**config.mk**
```make
export PLATFORM = asap7
export DESIGN_NAME = pawn_sched_flat
export DESIGN_NICKNAME = d
export VERILOG_FILES = /design/src/rtl/chess_pkg.sv /design/src/rtl/pawn_sched_if.sv /design/src/rtl/pawn_sched_av_hold_req.sv /design/src/rtl/pawn_sched.sv /design/src/flat_wrapper.sv
export SDC_FILE = /design/constraint.sdc
export NUM_CORES = 1
export LEC_CHECK = 0
export BUFFER_PORTS_ARGS = -buffer_cell BUFx2_ASAP7_75t_R
export CAP_MARGIN = 15
export CORE_MARGIN = 1.5
export CORE_UTILIZATION = 52
export CORNER = TC
export CTS_BUF_LIST = BUFx2_ASAP7_75t_R BUFx4_ASAP7_75t_R BUFx8_ASAP7_75t_R
export CTS_CLUSTER_DIAMETER = 15
export DETAILED_ROUTE_END_ITERATION = 12
export HOLD_SLACK_MARGIN = 10.0
export PLACE_DENSITY_LB_ADDON = 0.2
export SLEW_MARGIN = 20
export SYNTH_ARGS = -nofsm -noshare
export SYNTH_HDL_FRONTEND = slang
export SYNTH_SLANG_ARGS = --single-unit
export TNS_END_PERCENT = 5
```
**constraint.sdc**
```tcl
# times in ps, capacitances in fF
create_clock -name clk -period 340 [get_ports clk]
set_input_delay 17 -clock clk [delete_from_list [all_inputs] [get_ports clk]]
set_output_delay 17 -clock clk [all_outputs]
set_load 0.5 [all_outputs]
```
**src/rtl/chess_pkg.sv**
```systemverilog
// chess_pkg
// Shared types and constants for the chess move-generation blocks.
// No ports; imported by the sequencer and its helpers.
package chess_pkg;

    // Signed piece code stored in each board byte; white positive, black negative.
    typedef logic signed [7:0] square_t;

    localparam square_t PIECE_EMPTY = 8'sd0;
    localparam square_t PIECE_PAWN  = 8'sd1;

    // Register map of the pawn move-generator slave port.
    localparam logic [3:0] GEN_REG_START = 4'd0;
    localparam logic [3:0] GEN_REG_SRC   = 4'd1;
    localparam logic [3:0] GEN_REG_DST   = 4'd2;
    localparam logic [3:0] GEN_REG_X     = 4'd3;
    localparam logic [3:0] GEN_REG_Y     = 4'd4;

    // True when the square holds a pawn of the side to move (0 = white, 1 = black).
    function automatic logic is_own_pawn(input square_t value, input logic side);
        return side ? (value == square_t'(-PIECE_PAWN)) : (value == PIECE_PAWN);
    endfunction

endpackage

```
**src/rtl/pawn_sched_if.sv**
```systemverilog
// pawn_sched_if
// Avalon-MM style bus bundle used for the CPU slave port, the SDRAM master
// port and the generator master port of pawn_sched.
//   waitrequest   : stall from the slave side
//   address       : register select / byte address (AW bits)
//   read, write   : strobes from the master side
//   readdata      : read data from the slave side
//   writedata     : write data from the master side
//   readdatavalid : pipelined read return from the slave side
interface pawn_sched_if #(parameter int AW = 32);
    logic          waitrequest;
    logic [AW-1:0] address;
    logic          read;
    logic [31:0]   readdata;
    logic          write;
    logic [31:0]   writedata;
    logic          readdatavalid;

    modport master (
        input  waitrequest, readdata, readdatavalid,
        output address, read, write, writedata
    );

    modport slave (
        output waitrequest, readdata, readdatavalid,
        input  address, read, write, writedata
    );
endinterface

```
**src/rtl/pawn_sched_av_hold_req.sv**
```systemverilog
// av_hold_req
// Presents one Avalon request (read or write) on a master port and reports
// when the slave has taken it. The request fields are supplied by the owning
// FSM, which only moves on when o_accept is high, so strobe, address and data
// stay stable for the whole stall.
//   i_req, i_is_read         : request present / request is a read
//   i_address, i_writedata   : request fields
//   i_waitrequest            : slave stall
//   o_read, o_write          : strobes to the slave
//   o_address, o_writedata   : fields to the slave (zero when idle)
//   o_accept                 : request completes this cycle
module av_hold_req
    import chess_pkg::*;
(
    input  logic        i_req,
    input  logic        i_is_read,
    input  logic [3:0]  i_address,
    input  logic [31:0] i_writedata,
    input  logic        i_waitrequest,
    output logic        o_read,
    output logic        o_write,
    output logic [3:0]  o_address,
    output logic [31:0] o_writedata,
    output logic        o_accept
);
    assign o_read      = i_req & i_is_read;
    assign o_write     = i_req & ~i_is_read;
    assign o_address   = i_req ? i_address : GEN_REG_START;
    assign o_writedata = o_write ? i_writedata : 32'd0;
    assign o_accept    = i_req & ~i_waitrequest;
endmodule

```
**src/rtl/pawn_sched.sv**
```systemverilog
// pawn_sched
// Scans a 64-square board in SDRAM for pawns of the side to move and, for
// each one, programs and runs the pawn move generator, giving every run its
// own SLOT_BYTES output slot starting at the destination base.
//   clk, rst_n : clock, synchronous active-low reset
//   slave      : CPU register port (0 start/blocking count, 1 src, 2 dst,
//                3 side, 4 count)
//   master     : SDRAM read port, square byte in readdata[7:0]
//   gen        : generator register port
module pawn_sched
    import chess_pkg::*;
#(
    parameter int SLOT_BYTES = 256,
    parameter int MAX_SQ     = 64
)(
    input  logic         clk,
    input  logic         rst_n,
    pawn_sched_if.slave  slave,
    pawn_sched_if.master master,
    pawn_sched_if.master gen
);
    localparam logic [3:0] S_IDLE    = 4'd0;
    localparam logic [3:0] S_LATCH   = 4'd1;
    localparam logic [3:0] S_ACK     = 4'd2;
    localparam logic [3:0] S_RD_SQ   = 4'd3;
    localparam logic [3:0] S_WAIT_SQ = 4'd4;
    localparam logic [3:0] S_CHECK   = 4'd5;
    localparam logic [3:0] S_G_SRC   = 4'd6;
    localparam logic [3:0] S_G_DST   = 4'd7;
    localparam logic [3:0] S_G_X     = 4'd8;
    localparam logic [3:0] S_G_Y     = 4'd9;
    localparam logic [3:0] S_G_GO    = 4'd10;
    localparam logic [3:0] S_G_WAIT  = 4'd11;
    localparam logic [3:0] S_NEXT    = 4'd12;
    localparam logic [3:0] S_DONE    = 4'd13;

    localparam logic [5:0] LAST_SQ = 6'(MAX_SQ - 1);

    logic [3:0]  r_state;
    logic [31:0] r_src;
    logic [31:0] r_dst;
    logic [31:0] r_slot_addr;
    logic        r_side;
    logic [5:0]  r_sq;
    logic [7:0]  r_count;
    square_t     r_sq_val;
    logic [3:0]  r_wr_addr;
    logic [31:0] r_wr_data;

    logic        w_gen_req;
    logic        w_gen_is_read;
    logic [3:0]  w_gen_addr;
    logic [31:0] w_gen_data;
    logic        w_gen_accept;
    logic [31:0] w_reg_rdata;

    // Generator request selected by the current dispatch state.
    always_comb begin
        w_gen_req     = 1'b0;
        w_gen_is_read = 1'b0;
        w_gen_addr    = GEN_REG_START;
        w_gen_data    = 32'd0;
        case (r_state)
            S_G_SRC:  begin w_gen_req = 1'b1; w_gen_addr = GEN_REG_SRC; w_gen_data = r_src; end
            S_G_DST:  begin w_gen_req = 1'b1; w_gen_addr = GEN_REG_DST; w_gen_data = r_slot_addr; end
            S_G_X:    begin w_gen_req = 1'b1; w_gen_addr = GEN_REG_X;   w_gen_data = {29'd0, r_sq[2:0]}; end
            S_G_Y:    begin w_gen_req = 1'b1; w_gen_addr = GEN_REG_Y;   w_gen_data = {29'd0, r_sq[5:3]}; end
            S_G_GO:   begin w_gen_req = 1'b1; w_gen_addr = GEN_REG_START; end
            // The generator's start register stalls reads until it has finished.
            S_G_WAIT: begin w_gen_req = 1'b1; w_gen_is_read = 1'b1; w_gen_addr = GEN_REG_START; end
            default:  ;
        endcase
    end

    av_hold_req u_gen_req (
        .i_req         (w_gen_req),
        .i_is_read     (w_gen_is_read),
        .i_address     (w_gen_addr),
        .i_writedata   (w_gen_data),
        .i_waitrequest (gen.waitrequest),
        .o_read        (gen.read),
        .o_write       (gen.write),
        .o_address     (gen.address),
        .o_writedata   (gen.writedata),
        .o_accept      (w_gen_accept)
    );

    assign master.read      = (r_state == S_RD_SQ);
    assign master.address   = master.read ? (r_src + {26'd0, r_sq}) : 32'd0;
    assign master.write     = 1'b0;
    assign master.writedata = 32'd0;

    // Register readback used by non-blocking reads while idle.
    always_comb begin
        case (slave.address)
            4'd1:       w_reg_rdata = r_src;
            4'd2:       w_reg_rdata = r_dst;
            4'd3:       w_reg_rdata = {31'd0, r_side};
            4'd0, 4'd4: w_reg_rdata = {24'd0, r_count};
            default:    w_reg_rdata = 32'd0;
        endcase
    end

    // The CPU is only served while idle, or in DONE for the completion read;
    // anything else stalls until the run ends.
    always_comb begin
        slave.waitrequest = 1'b1;
        slave.readdata    = 32'd0;
        case (r_state)
            S_IDLE: begin
                slave.waitrequest = 1'b0;
                if (slave.read) slave.readdata = w_reg_rdata;
            end
            S_DONE: begin
                if (slave.read && slave.address == 4'd0) begin
                    slave.waitrequest = 1'b0;
                    slave.readdata    = {24'd0, r_count};
                end
            end
            default: ;
        endcase
    end

    assign slave.readdatavalid = 1'b0;

    // Main sequencer: config writes, square scan, and one generator dispatch per pawn.
    always_ff @(posedge clk) begin
        if (!rst_n) begin
            r_state     <= S_IDLE;
            r_src       <= 32'hFFFF_FFFF;
            r_dst       <= 32'hFFFF_FFFF;
            r_slot_addr <= 32'hFFFF_FFFF;
            r_side      <= 1'b0;
            r_sq        <= 6'd0;
            r_count     <= 8'd0;
            r_sq_val    <= PIECE_EMPTY;
            r_wr_addr   <= 4'd0;
            r_wr_data   <= 32'd0;
        end else begin
            case (r_state)
                S_IDLE: begin
                    if (slave.write) begin
                        if (slave.address == 4'd0) begin
                            r_state <= S_ACK;
                        end else if (slave.address <= 4'd3) begin
                            r_wr_addr <= slave.address;
                            r_wr_data <= slave.writedata;
                            r_state   <= S_LATCH;
                        end
                    end
                end
                S_LATCH: begin
                    case (r_wr_addr)
                        4'd1:    r_src  <= r_wr_data;
                        4'd2:    r_dst  <= r_wr_data;
                        4'd3:    r_side <= r_wr_data[0];
                        default: ;
                    endcase
                    r_state <= S_IDLE;
                end
                S_ACK: begin
                    r_sq        <= 6'd0;
                    r_count     <= 8'd0;
                    r_slot_addr <= r_dst;
                    r_state     <= S_RD_SQ;
                end
                S_RD_SQ:   if (!master.waitrequest) r_state <= S_WAIT_SQ;
                S_WAIT_SQ: begin
                    if (master.readdatavalid) begin
                        r_sq_val <= square_t'(master.readdata[7:0]);
                        r_state  <= S_CHECK;
                    end
                end
                S_CHECK:   r_state <= is_own_pawn(r_sq_val, r_side) ? S_G_SRC : S_NEXT;
                S_G_SRC:   if (w_gen_accept) r_state <= S_G_DST;
                S_G_DST:   if (w_gen_accept) r_state <= S_G_X;
                S_G_X:     if (w_gen_accept) r_state <= S_G_Y;
                S_G_Y:     if (w_gen_accept) r_state <= S_G_GO;
                S_G_GO:    if (w_gen_accept) r_state <= S_G_WAIT;
                S_G_WAIT: begin
                    if (w_gen_accept) begin
                        r_count     <= r_count + 8'd1;
                        r_slot_addr <= r_slot_addr + 32'(SLOT_BYTES);
                        r_state     <= S_NEXT;
                    end
                end
                S_NEXT: begin
                    if (r_sq == LAST_SQ) begin
                        r_state <= S_DONE;
                    end else begin
                        r_sq    <= r_sq + 6'd1;
                        r_state <= S_RD_SQ;
                    end
                end
                S_DONE:    if (slave.read && slave.address == 4'd0) r_state <= S_IDLE;
                default:   r_state <= S_IDLE;
            endcase
        end
    end
endmodule

```
**src/flat_wrapper.sv**
```systemverilog
// flat-port wrapper written by rule: the top's interface ports become plain ports
module pawn_sched_flat import chess_pkg::*;
#(
    parameter int SLOT_BYTES = 256,
    parameter int MAX_SQ     = 64
)
  (clk, rst_n, slave_waitrequest, slave_readdata, slave_readdatavalid, slave_address, slave_read, slave_write, slave_writedata, master_waitrequest, master_readdata, master_readdatavalid, master_address, master_read, master_write, master_writedata, gen_waitrequest, gen_readdata, gen_readdatavalid, gen_address, gen_read, gen_write, gen_writedata);
  pawn_sched_if #(.AW(4)) slave_i ();
  pawn_sched_if #(.AW(32)) master_i ();
  pawn_sched_if #(.AW(4)) gen_i ();
  input  logic clk;
  input  logic rst_n;
  output wire logic [$bits(slave_i.waitrequest)-1:0] slave_waitrequest;
  output wire logic [$bits(slave_i.readdata)-1:0] slave_readdata;
  output wire logic [$bits(slave_i.readdatavalid)-1:0] slave_readdatavalid;
  input wire logic [$bits(slave_i.address)-1:0] slave_address;
  input wire logic [$bits(slave_i.read)-1:0] slave_read;
  input wire logic [$bits(slave_i.write)-1:0] slave_write;
  input wire logic [$bits(slave_i.writedata)-1:0] slave_writedata;
  input wire logic [$bits(master_i.waitrequest)-1:0] master_waitrequest;
  input wire logic [$bits(master_i.readdata)-1:0] master_readdata;
  input wire logic [$bits(master_i.readdatavalid)-1:0] master_readdatavalid;
  output wire logic [$bits(master_i.address)-1:0] master_address;
  output wire logic [$bits(master_i.read)-1:0] master_read;
  output wire logic [$bits(master_i.write)-1:0] master_write;
  output wire logic [$bits(master_i.writedata)-1:0] master_writedata;
  input wire logic [$bits(gen_i.waitrequest)-1:0] gen_waitrequest;
  input wire logic [$bits(gen_i.readdata)-1:0] gen_readdata;
  input wire logic [$bits(gen_i.readdatavalid)-1:0] gen_readdatavalid;
  output wire logic [$bits(gen_i.address)-1:0] gen_address;
  output wire logic [$bits(gen_i.read)-1:0] gen_read;
  output wire logic [$bits(gen_i.write)-1:0] gen_write;
  output wire logic [$bits(gen_i.writedata)-1:0] gen_writedata;
  assign slave_waitrequest = slave_i.waitrequest;
  assign slave_readdata = slave_i.readdata;
  assign slave_readdatavalid = slave_i.readdatavalid;
  assign slave_i.address = slave_address;
  assign slave_i.read = slave_read;
  assign slave_i.write = slave_write;
  assign slave_i.writedata = slave_writedata;
  assign master_i.waitrequest = master_waitrequest;
  assign master_i.readdata = master_readdata;
  assign master_i.readdatavalid = master_readdatavalid;
  assign master_address = master_i.address;
  assign master_read = master_i.read;
  assign master_write = master_i.write;
  assign master_writedata = master_i.writedata;
  assign gen_i.waitrequest = gen_waitrequest;
  assign gen_i.readdata = gen_readdata;
  assign gen_i.readdatavalid = gen_readdatavalid;
  assign gen_address = gen_i.address;
  assign gen_read = gen_i.read;
  assign gen_write = gen_i.write;
  assign gen_writedata = gen_i.writedata;
  pawn_sched #(.SLOT_BYTES(SLOT_BYTES), .MAX_SQ(MAX_SQ)) u_core (.clk(clk), .rst_n(rst_n), .slave(slave_i), .master(master_i), .gen(gen_i));
endmodule
```
**asap7_excerpts/config.mk**
```make
# Excerpt of asap7/config.mk
# The design's config.mk overrides what is set with ?=.
export DONT_USE_CELLS          = *x1p*_ASAP7* *xp*_ASAP7*
export DONT_USE_CELLS          += SDF* ICG*
export MIN_ROUTING_LAYER       ?= M2
export MIN_CLK_ROUTING_LAYER   ?= M4
export MAX_ROUTING_LAYER       ?= M7
```
**asap7_excerpts/tech.lef**
```lef
# Excerpt of asap7/lef/asap7_tech_1x_201209.lef
LAYER M2
  TYPE ROUTING ;
  DIRECTION HORIZONTAL ;
  WIDTH 0.018 ;
  PITCH 0.045 0.036 ;
END M2
LAYER M3
  TYPE ROUTING ;
  DIRECTION VERTICAL ;
  PITCH 0.036 ;
  WIDTH 0.018 ;
END M3
LAYER M4
  TYPE ROUTING ;
  DIRECTION HORIZONTAL ;
  PITCH 0.048 ;
  WIDTH 0.024 ;
END M4
LAYER M5
  TYPE ROUTING ;
  DIRECTION VERTICAL ;
  PITCH 0.048 ;
  WIDTH 0.024 ;
END M5
LAYER M6
  TYPE ROUTING ;
  DIRECTION HORIZONTAL ;
  PITCH 0.064 ;
  WIDTH 0.032 ;
END M6
LAYER M7
  TYPE ROUTING ;
  DIRECTION VERTICAL ;
  PITCH 0.064 ;
  WIDTH 0.032 ;
  TYPE ROUTING ;
  DIRECTION VERTICAL ;
END M7
# Excerpt of asap7/lef/asap7sc7p5t_28_R_1x_220121a.lef
SITE asap7sc7p5t
  CLASS CORE ;
  SIZE 0.054 BY 0.270 ;
END asap7sc7p5t
```
**asap7_excerpts/setRC.tcl**
```tcl
# Excerpt of asap7/setRC.tcl
# Resistance in kohm and capacitance in fF, per um of wire. Final timing uses extracted values instead.
set_layer_rc -layer M2 -resistance 4.62311E-02 -capacitance 1.84542E-01
set_layer_rc -layer M3 -resistance 3.63251E-02 -capacitance 1.53955E-01
set_layer_rc -layer M4 -resistance 2.03083E-02 -capacitance 1.89434E-01
set_layer_rc -layer M5 -resistance 1.93005E-02 -capacitance 1.71593E-01
set_layer_rc -layer M6 -resistance 1.18619E-02 -capacitance 1.76146E-01
set_layer_rc -layer M7 -resistance 1.25311E-02 -capacitance 1.47030E-01
set_wire_rc -signal -resistance 3.23151E-02 -capacitance 1.73323E-01
set_wire_rc -clock -resistance 5.13971E-02 -capacitance 1.44549E-01
```
**asap7_excerpts/cells.lib**
```liberty
/* An excerpt, not the whole library; the values are those that the flow read. It holds, for a
   selection of cell families, the type with the most instances after synthesis of run 1. It also
   covers part of the worst setup path after synthesis of run 1. Delay tables are given for some
   arcs of that path. Of an arc's conditions, only those that set its delay on the path are kept.
   Further tables are examples, with their first few index points only. All files have the units and
   conditions of the first. Everything else is left out. */
/* asap7/lib/NLDM/asap7sc7p5t_AO_RVT_TT_nldm_211120.lib.gz */
library (asap7sc7p5t_AO_RVT_TT_nldm_211120) {
  delay_model : table_lookup;
  capacitive_load_unit (1,ff);
  leakage_power_unit : "1pW";
  time_unit : "1ps";
  voltage_unit : "1V";
  nom_temperature : 25;
  nom_voltage : 0.7;
  operating_conditions (PVT_0P7V_25C) {
    process : 1;
    temperature : 25;
    voltage : 0.7;
  }
  cell (AO21x1_ASAP7_75t_R) {
    area : 0.08748;
    leakage_power () {
      value : 121.333;
    }
    pin (Y) {
      direction : output;
      function : "(A1 * A2) + (B)";
    }
    pin (A1) {
      direction : input;
      capacitance : 0.556025;
    }
    pin (A2) {
      direction : input;
      capacitance : 0.57002;
    }
    pin (B) {
      direction : input;
      capacitance : 0.570737;
    }
  }
}
/* asap7/lib/NLDM/asap7sc7p5t_INVBUF_RVT_TT_nldm_220122.lib.gz */
library (asap7sc7p5t_INVBUF_RVT_TT_nldm_211120) {
  lu_table_template (delay_template_7x7_x1) {
    variable_1 : input_net_transition;
    variable_2 : total_output_net_capacitance;
  }
  cell (BUFx2_ASAP7_75t_R) {
    area : 0.0729;
    leakage_power () {
      value : 136.426;
    }
    pin (Y) {
      direction : output;
      function : "A";
      timing () {
        related_pin : "A";
        timing_sense : positive_unate;
        timing_type : combinational;
        cell_fall (delay_template_7x7_x1) {
          index_1 ("5, 10, 20, 40, 80, 160, 320");
          index_2 ("1.44, 2.88, 5.76, 11.52, 23.04, 46.08, 92.16");
          values ( \
            "18.469, 21.5177, 26.7805, 36.4587, 55.2937, 92.8053, 167.651", \
            "20.1543, 23.2247, 28.4881, 38.1668, 57.0363, 94.5265, 169.396", \
            "23.8343, 26.8191, 32.0155, 41.7962, 60.6564, 98.2173, 173.081", \
            "30.2713, 33.4216, 38.7057, 48.4234, 67.1997, 104.667, 179.54", \
            "39.1506, 42.5447, 48.1008, 57.9234, 76.8625, 114.324, 189.127", \
            "51.4428, 55.2048, 61.1634, 71.2342, 90.1515, 127.804, 202.553", \
            "67.8243, 72.1925, 78.8022, 89.4095, 108.375, 145.638, 220.33" \
          );
        }
      }
    }
    pin (A) {
      direction : input;
      capacitance : 0.534279;
    }
  }
  cell (INVx1_ASAP7_75t_R) {
    area : 0.04374;
    pin (Y) {
      direction : output;
      function : "!A";
      timing () {
        related_pin : "A";
        timing_sense : negative_unate;
        timing_type : combinational;
        cell_rise (delay_template_7x7_x1) {
          index_1 ("5, 10, 20, 40, 80, 160, 320");
          index_2 ("0.72, 1.44, 2.88, 5.76, 11.52, 23.04, 46.08");
          values ( \
            "6.90715, 9.84125, 15.5755, 26.9756, 49.6911, 95.0852, 185.841", \
            "8.69936, 11.6159, 17.3129, 28.738, 51.4415, 96.774, 187.526", \
            "11.5932, 15.2686, 21.1646, 32.4575, 55.0418, 100.506, 191.151", \
            "15.6899, 20.6986, 28.2361, 39.9619, 62.513, 107.798, 198.791", \
            "21.0838, 28.1233, 38.7407, 54.3196, 77.9532, 123.03, 213.516", \
            "28.5652, 38.3047, 53.061, 74.7708, 106.1, 154.007, 243.749", \
            "38.8422, 52.0426, 72.259, 102.852, 146.785, 210.057, 305.864" \
          );
        }
      }
    }
    pin (A) {
      direction : input;
      capacitance : 0.619928;
    }
  }
}
/* asap7/lib/NLDM/asap7sc7p5t_SEQ_RVT_TT_nldm_220123.lib */
library (asap7sc7p5t_SEQ_RVT_TT_nldm_220123) {
  power_lut_template (passive_power_template_7x1) {
    variable_1 : input_transition_time;
  }
  cell (DFFHQNx1_ASAP7_75t_R) {
    area : 0.2916;
    leakage_power () {
      value : 229.737;
    }
    pin (QN) {
      direction : output;
      function : "IQN";
    }
    pin (CLK) {
      direction : input;
      capacitance : 0.474736;
      internal_power () {
        when : "(!D * !QN)";
        fall_power (passive_power_template_7x1) {
          index_1 ("5, 10");
          values ( \
            "0.573837, 0.570405" \
          );
        }
      }
    }
    pin (D) {
      direction : input;
      capacitance : 0.558822;
    }
    ff (IQN,IQNN) {
      clocked_on : "CLK";
      next_state : "!D";
    }
  }
}
/* asap7/lib/NLDM/asap7sc7p5t_SIMPLE_RVT_TT_nldm_211120.lib.gz */
library (asap7sc7p5t_SIMPLE_RVT_TT_nldm_211120) {
  lu_table_template (delay_template_7x7_x1) {
    variable_1 : input_net_transition;
    variable_2 : total_output_net_capacitance;
  }
  power_lut_template (power_template_7x7_x1) {
    variable_1 : input_transition_time;
    variable_2 : total_output_net_capacitance;
  }
  cell (NAND2x1_ASAP7_75t_R) {
    area : 0.08748;
    leakage_power () {
      value : 91.2355;
    }
    pin (Y) {
      direction : output;
      function : "(!A) + (!B)";
      internal_power () {
        related_pin : "B";
        rise_power (power_template_7x7_x1) {
          index_1 ("5, 10");
          index_2 ("0.72, 1.44, 2.88");
          values ( \
            "0.193895, 0.201608, 0.207855", \
            "0.186267, 0.19231, 0.1993" \
          );
        }
      }
    }
    pin (A) {
      direction : input;
      capacitance : 0.990183;
    }
    pin (B) {
      direction : input;
      capacitance : 0.990331;
    }
  }
  cell (XOR2x2_ASAP7_75t_R) {
    area : 0.16038;
    pin (Y) {
      direction : output;
      function : "(A * !B) + (!A * B)";
      timing () {
        related_pin : "B";
        timing_sense : negative_unate;
        timing_type : combinational;
        when : "A";
        cell_rise (delay_template_7x7_x1) {
          index_1 ("5, 10, 20, 40, 80, 160, 320");
          index_2 ("1.44, 2.88, 5.76, 11.52, 23.04, 46.08, 92.16");
          values ( \
            "32.5345, 36.3248, 42.84, 54.7157, 77.7193, 123.356, 214.509", \
            "34.2749, 38.0655, 44.5554, 56.4433, 79.4343, 125.095, 216.234", \
            "37.7394, 41.5295, 48.0387, 59.902, 82.9035, 128.555, 219.702", \
            "43.6157, 47.4716, 53.9766, 65.8144, 88.7999, 134.452, 225.6", \
            "52.0016, 55.7896, 62.2897, 74.1808, 97.1982, 142.854, 233.986", \
            "63.9462, 67.7605, 74.2719, 86.1931, 109.219, 154.952, 246.014", \
            "81.2097, 85.0174, 91.5746, 103.507, 126.559, 172.199, 263.328" \
          );
        }
      }
    }
    pin (A) {
      direction : input;
      capacitance : 0.920837;
    }
    pin (B) {
      direction : input;
      capacitance : 0.972031;
    }
  }
}
```
=== The excerpt's cells in the synthesized netlist of run 1 ===
{| class="wikitable"
|+ Cells by type
! cell type !! number !! area of all instances (um^2)
|-
| NAND2x1 || 193 || 16.884
|-
| DFFHQNx1 || 159 || 46.364
|-
| BUFx2 || 145 || 10.570
|-
| AO21x1 || 122 || 10.673
|-
| INVx1 || 31 || 1.356
|-
| XOR2x2 || 21 || 3.368
|-
| types not in the excerpt (32) || 487 || 53.596
|-
| all cells || 1158 || 142.811
|}

=== Slew, load and delay along the worst setup path after synthesis of run 1 ===
Ideal clock, no wire load.

* Path type: register -> output
* Launch clock arrival: 0.0 ps

{| class="wikitable"
|+ Arc by arc
! cell type !! timing arc !! transitions !! input transition (ps) !! load capacitance (fF) !! cell delay (ps)
|-
| DFFHQNx1 || CLK to QN || rise to fall || 0.0 || 0.53 || 42.3
|-
| BUFx2 || A to Y || fall to fall || 17.1 || 5.10 || 29.8
|-
| INVx1 || A to Y || fall to rise || 21.6 || 2.93 || 21.9
|-
| FAx1 || A to CON || rise to fall || 29.9 || 1.92 || 28.1
|-
| MAJx2 || C to Y || fall to fall || 38.7 || 0.96 || 35.3
|-
| MAJx2 || C to Y || fall to fall || 11.0 || 2.08 || 30.6
|-
| AO21x1 || A2 to Y || fall to fall || 14.7 || 1.04 || 23.1
|-
| BUFx2 || A to Y || fall to fall || 12.0 || 6.48 || 30.4
|-
| OR4x1 || D to Y || fall to fall || 26.0 || 1.51 || 44.9
|-
| XOR2x2 || B to Y || fall to rise || 20.0 || 0.53 || 35.3
|-
| AND2x2 || B to Y || rise to rise || 9.5 || 0.50 || 18.5
|}

* Arrival time: 340.3 ps
* Data required time: 323.0 ps
* Slack: -17.3 ps

==> results of run 1 <==
==> synth_stat cells (8+ instances only) <==
cell type  count  area (um2)
XOR2x2        21       3.368
INVx1         31       1.356
OAI22x1       41       5.978
AND3x1        64       5.599
OA211x2       50       5.832
AND4x1         8      0.8165
AO22x1         9       1.181
OR3x1         45       3.937
OR5x1         12       1.400
BUFx2        145       10.57
OAI21x1       24       2.799
AO21x1       122       10.67
NAND2x1      193       16.88
NOR2x1        52       4.549
OA21x2        18       1.837
OA22x2        32       4.666
DFFHQNx1     159       46.36
AOI21x1        9       1.050
AND2x2        33       2.887
OR4x1         31       3.164
==> registers in the layout, indices dropped and copies added (netlist names) <==
name / cells
u_core.r_count: 8
u_core.r_dst: 32
u_core.r_side: 1
u_core.r_slot_addr: 32
u_core.r_sq: 6
u_core.r_sq_val: 8
u_core.r_src: 32
u_core.r_state: 4
u_core.r_wr_addr: 4
u_core.r_wr_data: 32
==> metal layers <==
layer	wire length [um]	vias to the layer above
M7	0	-
M6	0	0
M5	130	2
M4	394	136
M3	1602	817
M2	1461	6220
M1	-	4565
==> cell families (layout without fill, tap and decap cells) <==
group | Yosys count | in the layout | share of synthesized area [%]
AO/OA/AOI/OAI | 323 | 324 | 25.73
buffers and inverters | 187 | 456 | 9.250
flip-flops | 159 | 159 | 32.47
XOR/XNOR | 28 | 28 | 3.144
other | 1 | 35 | 0.03063
adder cells (fa/ha/maj) | 5 | 5 | 0.5105
AND/OR/NAND/NOR | 455 | 455 | 28.87
==> report_power, final <==
part | switching, uW | leakage (uW) | internal (uW)
Combinational | 315 | 0.151 | 299
Sequential | 31.8 | 0.0343 | 608
Clock | 263 | 0.00670 | 208
Total | 610 | 0.192 | 1120
==> worst max-delay path: cells and delay by family, from the launching register on <==
family / cells / cell delay [ps]
fa+ha+maj: 3 / 85
xor+xnor: 1 / 36
buf+inv: 2 / 38
flops: 1 / 64
simple gates: 3 / 73
compound gates: 1 / 29
==> stage by stage <==
stage	setup TNS, ps	setup slack (ps)	power (uW)	std cells
global placement	-28.00	-11.05	1224	1409
global route	-5075	-101.1	1774	1582
detailed placement	-48.24	-14.43	1228	1409
finish	-3840	-85.54	1725	1582
CTS	-4210	-88.66	1717	1578
floorplan	0	0.2792	1118	1192
==> repair_timing <==
item,CTS,global route
gates cloned,0,1
endpoints found under the setup margin,93,98
pin swaps,16,11
setup buffers,1,2
gates resized for setup,13,8
hold buffers,136,1
hold endpoints to repair,64,1
==> how the worst max path moves through the flow <==
stage	startpoint	end	slack, ps	cells past startpoint
detailed placement	u_core.r_src[0]$_SDFFE_PN1P_	master_address[18]	-14	10
CTS	u_core.r_src[0]$_SDFFE_PN1P_	master_address[14]	-89	10
floorplan	u_core.r_src[1]$_SDFFE_PN1P_	master_address[18]	0.3	10
finish	u_core.r_src[0]$_SDFFE_PN1P_	master_address[14]	-86	10
global route	u_core.r_src[0]$_SDFFE_PN1P_	master_address[14]	-101	10
global placement	u_core.r_sq[0]$_SDFFE_PN0P_	master_address[18]	-11	10
==> area by class of cell <==
cell class / instances / area share [%]
multi-input combinational: 812 / 47.98
tie: 35 / 0.8803
inverter: 31 / 0.8132
sequential: 159 / 26.67
tap: 120 / 2.012
timing repair buffer: 393 / 18.13
clock inverter: 14 / 1.744
clock buffer: 18 / 1.769
==> metrics.md, run 1 <==
| Metric | Value |
|---|---|
| Status | finished with violations |
| Failing checks | setup timing |
| Seq/Total Area, Yosys | 32.47% |
| WHS Endpoint | u_core.r_sq_val[2]$_SDFFE_PN0P_ |
| DIE HEIGHT | 19.57 um |
| Main flop type after synthesis | DFFHQNx1 |
| Gr usage total | 10.97% |
| CP Cell Sequence | NOR2x2 -> FAx1 -> MAJx2 -> MAJx2 -> AO21x2 -> BUFx6f -> OR4x1 -> XOR2x2 -> AND2x2 -> BUFx3 |
| Worst skew pair latency | 81 ps |
| Largest net degree at the start of global routing | 87 |
| Core ar. | 267.7 um2 |
| Layout cell share with drive strength beyond 1 | 41.86% |
| Power Density | 9920 mW/mm2 |
| Clock period minus worst slack | 425.5 ps |
| Hold depth | 5 |
| Most frequent cells in the layout | BUFx2, NAND2x1, DFFHQNx1, AO21x1, BUFx3 |
| Worst Hold Class | in -> reg |
| CP peak stage delay | 64 ps |
| H-tree Lvls | 4 |
| First-pass iteration count of the detailed router | 4 |
| Ys async rst share | 0% |
| Area delta synth->final | 21.78% |
| Global-route wire length before repair | 5.502 mm |
| Fillers | 1449 |
| Antenna Nets Post-Route | 0 |
| RR Startpoint | u_core.r_state[0]$_SDFFE_PN0P_ |
| Number of setup violations in the final report | 93 |
| Via density | 7.421 |
| Syn Inst Count | 1158 |
| Vias in the first global route | 10390 |
| Global route hottest layer | M2 |
| Max-slew violations | 0 |
| TritonCTS clock tree | done |
| Fin util | 64.97% |
| Worst slew margin | 41.03% |
| GR Util M2 | 28.66% |
| Achievable frequency | 2350 MHz |
| M3 usage | 19.70% |
| Clock sink count | 159 |
| RSZ-0062 raised after global routing | yes |
| Worst R2R End | u_core.r_wr_data[22]$_SDFFE_PN0P_ |
| Slowest CP cell | DFFHQNx1 |
| Commonest non-fill, non-tap cell in the layout | BUFx2 |
| Syn. warnings | 1 |
| Netlist Area Pre-Place | 142.8 um2 |
| Worst-path clk slew | 24 ps |
| Port Buffers | 153 |
| # rows | 60 |
| Worst hold slack | 15.60 ps |
| Crit path top cell by count | MAJx2 |
| Min-Delay Startpoint | master_readdata[2] |
| Dpl cell area | 157.0 um2 |
| FF-to-FF setup slack | 7 ps |
| Critical path launch point type | flop |
| Die Area | 383.1 um2 |
| Max-cap violations | 0 |
| CTS Buf Count | 17 |
| First DRT Iteration DRCs | 374 |
| Finished Cell Area | 173.9 um2 |
| Post-Syn Area per Cell | 0.1233 um2 |
| Vias after detailed routing | 11740 |
| Multi-input gate area | 83.44 um2 |
| Measured slew at the worst slew-check pin | 188.7 ps |
| Die Width | 19.57 um |
| Drt wl/cell | 2.269 um |
| # IOs | 246 |
| Worst Clk Skew | 6.907 ps |
| Final Cycle Share | 125.2% |
| VDD IR max | 0.004680 V |
| Initial core utilization | 53.35% |
| CP endpoint kind | output port |
| WP data required | 323 ps |
| CP Max Fanout | 7 |
| Diodes inserted | 0 |
| GR Util M4 | 2.649% |
| Final Hold Viols | 0 |
| Longest Clk Path Bufs | 2 |
| DRC viols | 0 |
| Synth cell types | 38 |
| Setup WS post-layout | -85.54 ps |
| Register area | 46.38 um2 |
| Root Buffer | BUFx4 |
| Nets@finish | 1558 |
| Final WL | 3.590 mm |
| GRT overflow | 0 |
| Worst Path Arrival | 409 ps |
| Gpl congestion | 0.5884 |
| Seq cells post-synth | 159 |
| Post-DP HPWL | 2.656 mm |
| Leakage | 0.1918 uW |
| Worst-case reg-to-reg path depth | 8 |
| CP Class | reg -> out |
No activity file was read; power rests on OpenSTA's default activity.
==> inputs of run 2 (changes only) <==
==> constraint.sdc (replaced) <==
# times in ps, capacitances in fF
create_clock -name clk -period 340 [get_ports clk]
set_input_delay 68 -clock clk [delete_from_list [all_inputs] [get_ports clk]]
set_output_delay 68 -clock clk [all_outputs]
set_load 0.5 [all_outputs]
==> run 2 against run 1 <==
The flow still finishes with violations (setup timing). Critical path depth unchanged. Register-to-register slack improved by 7 ps. Global-route usage decreased by 0.25 points. Clock skew decreased by 0.36 ps. Hold slack improved by 0.49 ps. Cell count decreased by 6.6%. Non-clock buffer count decreased by 104. Core utilization decreased by 2.3 points. Maximum frequency decreased by 11%. Power decreased by 0.84%. Wire length decreased by 0.97%. Design area decreased by 3.5%. Critical path type unchanged. Largest cell class unchanged.
==> metrics.md, run 2 (same netlist as run 1, synthesis figures left out) <==
| Metric | Value |
|---|---|
| CP Class | reg -> out |
| Achievable frequency | 2090 MHz (-11%) |
| Die Width | 19.57 um (unchanged) |
| CTS Buf Count | 17 (unchanged) |
| M3 WL | 1.586 mm (-1.0%) |
| Layout cell share with drive strength beyond 1 | 37.70% (-4.2 points) |
| First DRT Iteration DRCs | 293 (-22%) |
| Longest Clk Path Bufs | 2 (unchanged) |
| Dpl ws | -62.51 ps (-48.08 ps) |
| Port Buffers | 153 (unchanged) |
| Psw | 607.6 uW (-0.32%) |
| DRC viols | 0 (unchanged) |
| Power Density | 10200 mW/mm2 (+2.8%) |
| Worst Hold Class | in -> reg |
| Via density | 7.704 (+3.8%) |
| RSZ-0062 raised after global routing | yes |
| P_int | 1103 uW (-1.1%) |
| GRT overflow | 0 (unchanged) |
| # IOs | 246 (unchanged) |
| H-tree Lvls | 4 (unchanged) |
| Leakage | 0.1876 uW (-2.2%) |
| Antenna Nets Post-Route | 0 (unchanged) |
| Number of setup violations in the final report | 101 (+8.6%) |
| Max-slew violations | 0 (unchanged) |
| Post-DP HPWL | 2.702 mm (+1.7%) |
| Vias in the first global route | 9890 (-4.8%) |
| Final Hold Viols | 0 (unchanged) |
| Status | finished with violations |
| FF-to-FF setup slack | 14 ps (+7 ps) |
| Vias after detailed routing | 11390 (-3.0%) |
| Fin util | 62.66% (-2.3 points) |
| Worst hold slack | 16.08 ps (+0.4872 ps) |
| Wire length on M4 | 404 um (+2.5%) |
| Switch share | 35.52% (+0.19 points) |
| Clock sink count | 159 (unchanged) |
| Worst skew pair latency | 81 ps (about the same) |
| Clock power frac | 27.2% (about the same) |
| Share of total power in sequential cells | 37.7% (+0.6 points) |
| CP Max Fanout | 6 (-1) |
| VDD IR max | 0.004083 V (-13%) |
| Die Area | 383.1 um2 (unchanged) |
| Final WL | 3.555 mm (-0.97%) |
| Commonest non-fill, non-tap cell in the layout | NAND2x1 |
| Gr usage total | 10.72% (-0.25 points) |
| Combinational group share of total power | 35.0% (-0.6 points) |
| Setup WS post-layout | -138.4 ps (-52.83 ps) |
| Failing checks | setup timing |
| Nets@finish | 1454 (-6.7%) |
| # rows | 60 (unchanged) |
| M2 WL | 1.424 mm (-2.5%) |
| Diodes inserted | 0 (unchanged) |
| Worst Clk Skew | 6.552 ps (-0.3557 ps) |
| Global-route wire length before repair | 5.356 mm (-2.7%) |
| CP endpoint kind | output port |
| TritonCTS clock tree | done |
| Worst-path clk slew | 22 ps (-2 ps) |
| WP data required | 272 ps (-51 ps) |
| Clock period minus worst slack | 478.4 ps (+52.83 ps) |
| Final Cycle Share | 140.7% (+16 points) |
| Worst slew margin | 44.12% (+3.1 points) |
| Area delta synth->final | 17.46% |
| Max-cap violations | 0 (unchanged) |
| Core ar. | 267.7 um2 (unchanged) |
| First-pass iteration count of the detailed router | 4 (unchanged) |
| DIE HEIGHT | 19.57 um (unchanged) |
| Gpl congestion | 0.6098 (+3.6%) |
| Measured slew at the worst slew-check pin | 178.8 ps (-9.887 ps) |
| Worst Path Arrival | 410 ps (+2 ps) |
| Most frequent cells in the layout | NAND2x1, DFFHQNx1, BUFx3, BUFx2, AO21x1 |
| Drt wl/cell | 2.405 um (+6.0%) |
| Largest net degree at the start of global routing | 87 (unchanged) |
| Root Buffer | BUFx4 |
| Initial core utilization | 53.35% (unchanged) |
| Critical path launch point type | flop |
==> run 2: area by class of cell <==
type / instances / area, um2
clock inverter: 14 / 3.426
clock buffer: 18 / 2.974
tap: 120 / 3.499
inverter: 31 / 1.443
fill: 1467 / 99.95
tie: 35 / 1.531
timing repair buffer: 289 / 24.93
sequential: 159 / 46.39
multi-input combinational: 812 / 83.54
==> run 2: path summary, 6_finish.rpt <==
check	cells past startpoint	to	start
setup / recovery	10	master_address[14]	u_core.r_src[0]$_SDFFE_PN1P_
hold / removal	2	u_core.r_wr_data[14]$_SDFFE_PN0P_	slave_writedata[14]
setup reg to reg	7	u_core.r_count[5]$_SDFFE_PN0P_	u_core.r_state[1]$_SDFFE_PN0P_
hold reg to reg	1	u_core.r_count[7]$_SDFFE_PN0P_	u_core.r_count[7]$_SDFFE_PN0P_
==> run 2: routing by layer <==
metal / up-vias / GRT usage, % / part of all wire [%]
M5: 2 / 2.877 / 3.8
M7: - / 0 / 0
M6: 0 / 0 / 0.11
M4: 146 / 2.962 / 11
M1: 4357 / - / -
M3: 822 / 19.88 / 45
M2: 6060 / 26.87 / 40
==> run 2: metrics by stage <==
stage	setup TNS, ps	instance area [um2]	instances	total power, uW
5_1_grt	-8214	167.7	1478	1755
3_3_place_gp	-969.6	159.8	1439	1243
3_5_place_dp	-1047	159.8	1439	1246
2_1_floorplan	-681.7	144.5	1192	1119
6_report	-7146	167.7	1478	1711
4_1_cts	-7143	167.2	1473	1707
==> run 2: critical path, cell delays in order (launching register included) <==
cell and delay, ps:
DFFHQNx1 63, NOR2x2 15, FAx1 25, MAJx2 35, MAJx2 29, AO21x2 29, BUFx6f 22, OR4x1 41
XOR2x2 35, AND2x2 19, BUFx3 16
==> run 2: what timing repair did <==
item / 4_1_cts / 5_1_grt
setup endpoints to repair: 101 / 103
setup buffers: 2 / 2
hold buffers: 0 / 2
hold endpoints to repair: 0 / 2
resized for setup: 32 / 4
pin swaps: 30 / 11
cloned: 0 / 1
==> run 2: power by group through the flow <==
stage                     sequential (uW)  clock [uW]  combinational [uW]
after floorplan                       660           0                 459
after global placement                665           0                 578
after detailed placement              665           0                 581
after CTS                             645         468                 594
after global routing                  647         485                 623
final                                 646         466                 599
==> inputs of run 3 (changes only) <==
ABC_AREA = 1   (was unset)
clock period = 440 ps   (was 340 ps; I/O delays follow)
==> run 3 against run 2 <==
The flow still finishes with violations (setup timing). Critical path depth increased by 2. Critical path type unchanged. Global-route usage increased by 0.27 points. Hold slack improved by 26 ps. Sequential share of layout area up 1.2 points. Power fell by 14%. Sequential power shrank 14%. Clock skew is 0.67 ps lower. Register-to-register slack gained 45 ps. Largest cell class unchanged.
==> metrics.md, run 3 <==
| Metric | Value |
|---|---|
| Status | finished with violations |
| Failing checks | setup timing |
| Area delta synth->final | 10.34% |
| Share of total power in sequential cells | 37.6% (about the same) |
| GR Util M4 | 3.162% (+0.20 points) |
| Vias after detailed routing | 11510 (+1.1%) |
| Hold depth | 2 (unchanged) |
| Post-synth top area cell | DFFHQNx1 |
| Final Hold Viols | 0 (unchanged) |
| Psw | 543.9 uW (-10%) |
| Worst-case reg-to-reg path depth | 9 (+2) |
| Seq cells post-synth | 159 (unchanged) |
| CP Cell Sequence | INVx1 -> NAND2x1 -> INVx1 -> FAx1 -> INVx1 -> AND4x1 -> OAI21x1 -> NOR2x2 -> BUFx3 -> OA21x2 -> OA21x2 -> BUFx3 |
| Largest net degree at the start of global routing | 100 (+15%) |
| Die Width | 19.74 um (+0.85%) |
| Vias in the first global route | 10280 (+4.0%) |
| P_int | 927.7 uW (-16%) |
| Root Buffer | BUFx4 |
| Slowest CP cell | DFFHQNx1 |
| CTS Buf Count | 17 (unchanged) |
| Port Buffers | 153 (unchanged) |
| Measured slew at the worst slew-check pin | 227.3 ps (+48.48 ps) |
| Via density | 7.524 (-2.3%) |
| # rows | 61 (+1.7%) |
| Clock power frac | 20.8% (-6.4 points) |
| Most frequent cell after synthesis | INVx1 |
| Setup WS post-layout | -62.15 ps (+76.23 ps) |
| Main combinational cell family by area after synthesis | compound AO/OA/AOI/OAI gates |
| Core ar. | 274.8 um2 (+2.7%) |
| Most frequent cells in the layout | INVx1, AO21x1, DFFHQNx1, BUFx2, NAND2x1 |
| Final WL | 3.583 mm (+0.79%) |
| Commonest non-fill, non-tap cell in the layout | INVx1 |
| CP endpoint kind | output port |
| CP delay by family, top | buffers and inverters |
| Worst Clk Skew | 5.885 ps (-0.6661 ps) |
| Worst Setup SP | u_core.r_sq[0]$_SDFFE_PN0P_ |
| Worst-path clk slew | 18 ps (-4 ps) |
| Global-route wire length before repair | 5.444 mm (+1.6%) |
| Max-slew violations | 0 (unchanged) |
| Seq/Total Area, Yosys | 31.82% (-0.64 points) |
| Total negative slack | -1116 ps (+6030 ps) |
| Switch share | 36.95% (+1.4 points) |
| Final Cycle Share | 114.1% |
| Global route hottest layer | M2 |
| First-pass iteration count of the detailed router | 4 (unchanged) |
| Worst skew pair latency | 80 ps (about the same) |
| Die Area | 389.6 um2 (+1.7%) |
| Drt wl/cell | 2.342 um (-2.6%) |
| Ys async rst share | 0% (unchanged) |
| Fillers | 1602 (+9.2%) |
| Max-cap violations | 0 (unchanged) |
| Syn. warnings | 1 (unchanged) |
| H-tree Lvls | 4 (unchanged) |
| WP data required | 352 ps (+80 ps) |
| Simple-gate share of the synthesized area | 22.23% (-6.6 points) |
| Post-Syn Area per Cell | 0.1145 um2 (-7.2%) |
| Register area | 46.41 um2 (about the same) |
| Fin util | 58.50% (-4.2 points) |
| Achievable frequency | 1991 MHz |
| Main flop type after synthesis | DFFHQNx1 |
| Area fraction of the dominant cell type after synthesis | 31.82% (-0.64 points) |
| Syn Inst Count | 1273 (+9.9%) |
| GRT overflow | 0 (unchanged) |
| Synth cell types | 43 (+13%) |
| TritonCTS clock tree | done |
| Worst Hold Class | in -> reg |
| Dpl ws | 18.49 ps (+81.00 ps) |
| RR Startpoint | u_core.r_state[2]$_SDFFE_PN0P_ |
| DRC viols | 0 (unchanged) |
| Power Density | 9155 mW/mm2 (-10%) |
| Post-DP HPWL | 2.742 mm (+1.5%) |
| Largest cells by area after synthesis | DFFHQNx1, AO21x1, INVx1, OAI21x1, NAND2x1 |
| RSZ-0062 raised after global routing | yes |
| Worst Path Arrival | 414 ps (+4 ps) |
| DIE HEIGHT | 19.74 um (+0.85%) |
| Clock sink count | 159 (unchanged) |
| Compound-Gate Fraction of Synth Area | 31.68% (+6.0 points) |
| CP Max Fanout | 6 (unchanged) |
| Antenna Nets Post-Route | 0 (unchanged) |
| Gr usage total | 10.99% (+0.27 points) |
| Clock period minus worst slack | 502.1 ps |
| CP peak stage delay | 56 ps (-7 ps) |
| M3 usage | 23.51% (+3.6 points) |
| Worst path depth | 12 (+2) |
| Number of setup violations in the final report | 40 (-60%) |
| Multi-input gate area | 81.08 um2 (-2.9%) |
| Worst slew margin | 28.97% (-15 points) |
| GR Util M2 | 23.64% (-3.2 points) |
| Nets@finish | 1508 (+3.7%) |
| Post-synthesis adder-cell area fraction | 0.1401% (-0.37 points) |
| Crit path top cell by count | INVx1 |
| VDD IR max | 0.007074 V (+73%) |
| Diodes inserted | 0 (unchanged) |
| Bufs and invs on worst path | 5 (+3) |
| # IOs | 246 (unchanged) |
| Leakage | 0.1596 uW (-15%) |
| Combinational group share of total power | 41.6% (+6.6 points) |
| CP Class | reg -> out |
| First DRT Iteration DRCs | 328 (+12%) |
| Netlist Area Pre-Place | 145.7 um2 (+2.0%) |
| Post-synthesis xor/xnor area fraction | 1.341% (-1.8 points) |
| Top cells by count, synth | INVx1, AO21x1, DFFHQNx1 |
| Critical path launch point type | flop |
| Initial core utilization | 53.02% (-0.33 points) |
| Layout cell share with drive strength beyond 1 | 28.34% (-9.4 points) |
| Min-Delay Startpoint | slave_address[1] |
| Gpl congestion | 0.5721 (-6.2%) |
| Longest Clk Path Bufs | 2 (unchanged) |
[run 3: cell count changes after synthesis, moves of 24 or more]
| cell | before | now |
|---|---|---|
| OA22x2 | 32 | 0 |
| OAI21x1 | 24 | 70 |
| AO21x1 | 122 | 173 |
| NAND2x1 | 193 | 86 |
| OR3x1 | 45 | 14 |
| AO32x1 | 7 | 33 |
| BUFx2 | 145 | 90 |
| AND3x1 | 64 | 40 |
| INVx1 | 31 | 213 |
| OAI22x1 | 41 | 7 |
| NOR2x1 | 52 | 76 |
[run 3: cell type report]
type	count	area share, %
clock buffer	22	2.095
multi-input combinational	780	50.44
timing repair buffer	181	8.788
tap	122	2.213
clock inverter	6	0.2993
tie	35	0.9523
inverter	225	6.349
sequential	159	28.87
[run 3: worst paths after layout]
check / to / slack [ps]
max reg2reg: u_core.r_slot_addr[19]$_SDFFE_PN1P_ / 59
min: u_core.r_wr_addr[1]$_SDFFE_PN0P_ / 42
max: master_address[14] / -62
min reg2reg: u_core.r_count[7]$_SDFFE_PN0P_ / 59
[run 3: kinds of logic after synthesis]
kind of cell / after synthesis
AND/OR/NAND/NOR: 334
adder cells (fa/ha/maj): 1
buffers and inverters: 333
other: 1
flip-flops: 159
AO/OA/AOI/OAI: 433
XOR/XNOR: 12
[run 3: metrics by stage]
stage / instance area (um2) / instances / hold slack (ps) / total power, uW
CTS: 160.3 / 1528 / 39.36 / 1466
global route: 160.8 / 1530 / 37.00 / 1512
global placement: 155.6 / 1495 / 58.93 / 1163
finish: 160.8 / 1530 / 42.04 / 1472
floorplan: 147.2 / 1307 / 55.05 / 1087
detailed placement: 155.6 / 1495 / 59.27 / 1168
[run 3: what timing repair did]
action / in CTS / in global routing
endpoints found under the setup margin: 64 / 67
setup buffers: 5 / 2
resized for setup: 20 / 11
pin swaps: 12 / 5
hold buffers: 0 / 0
[run 3: routing by layer]
layer | part of all wire [%] | up-vias | wire, um
M2 | 34 | 6135 | 1223
M5 | 4.3 | 0 | 153
M1 | - | 4424 | -
M7 | 0 | - | 0
M4 | 11 | 161 | 382
M6 | 0 | 0 | 0
M3 | 51 | 792 | 1824
[run 3: power groups by stage]
stage	clock, uW	sequential [uW]	combinational (uW)
5_1_grt	318	556	638
3_5_place_dp	0	567	600
4_1_cts	305	552	608
3_3_place_gp	0	567	596
6_report	305	554	612
2_1_floorplan	0	561	526
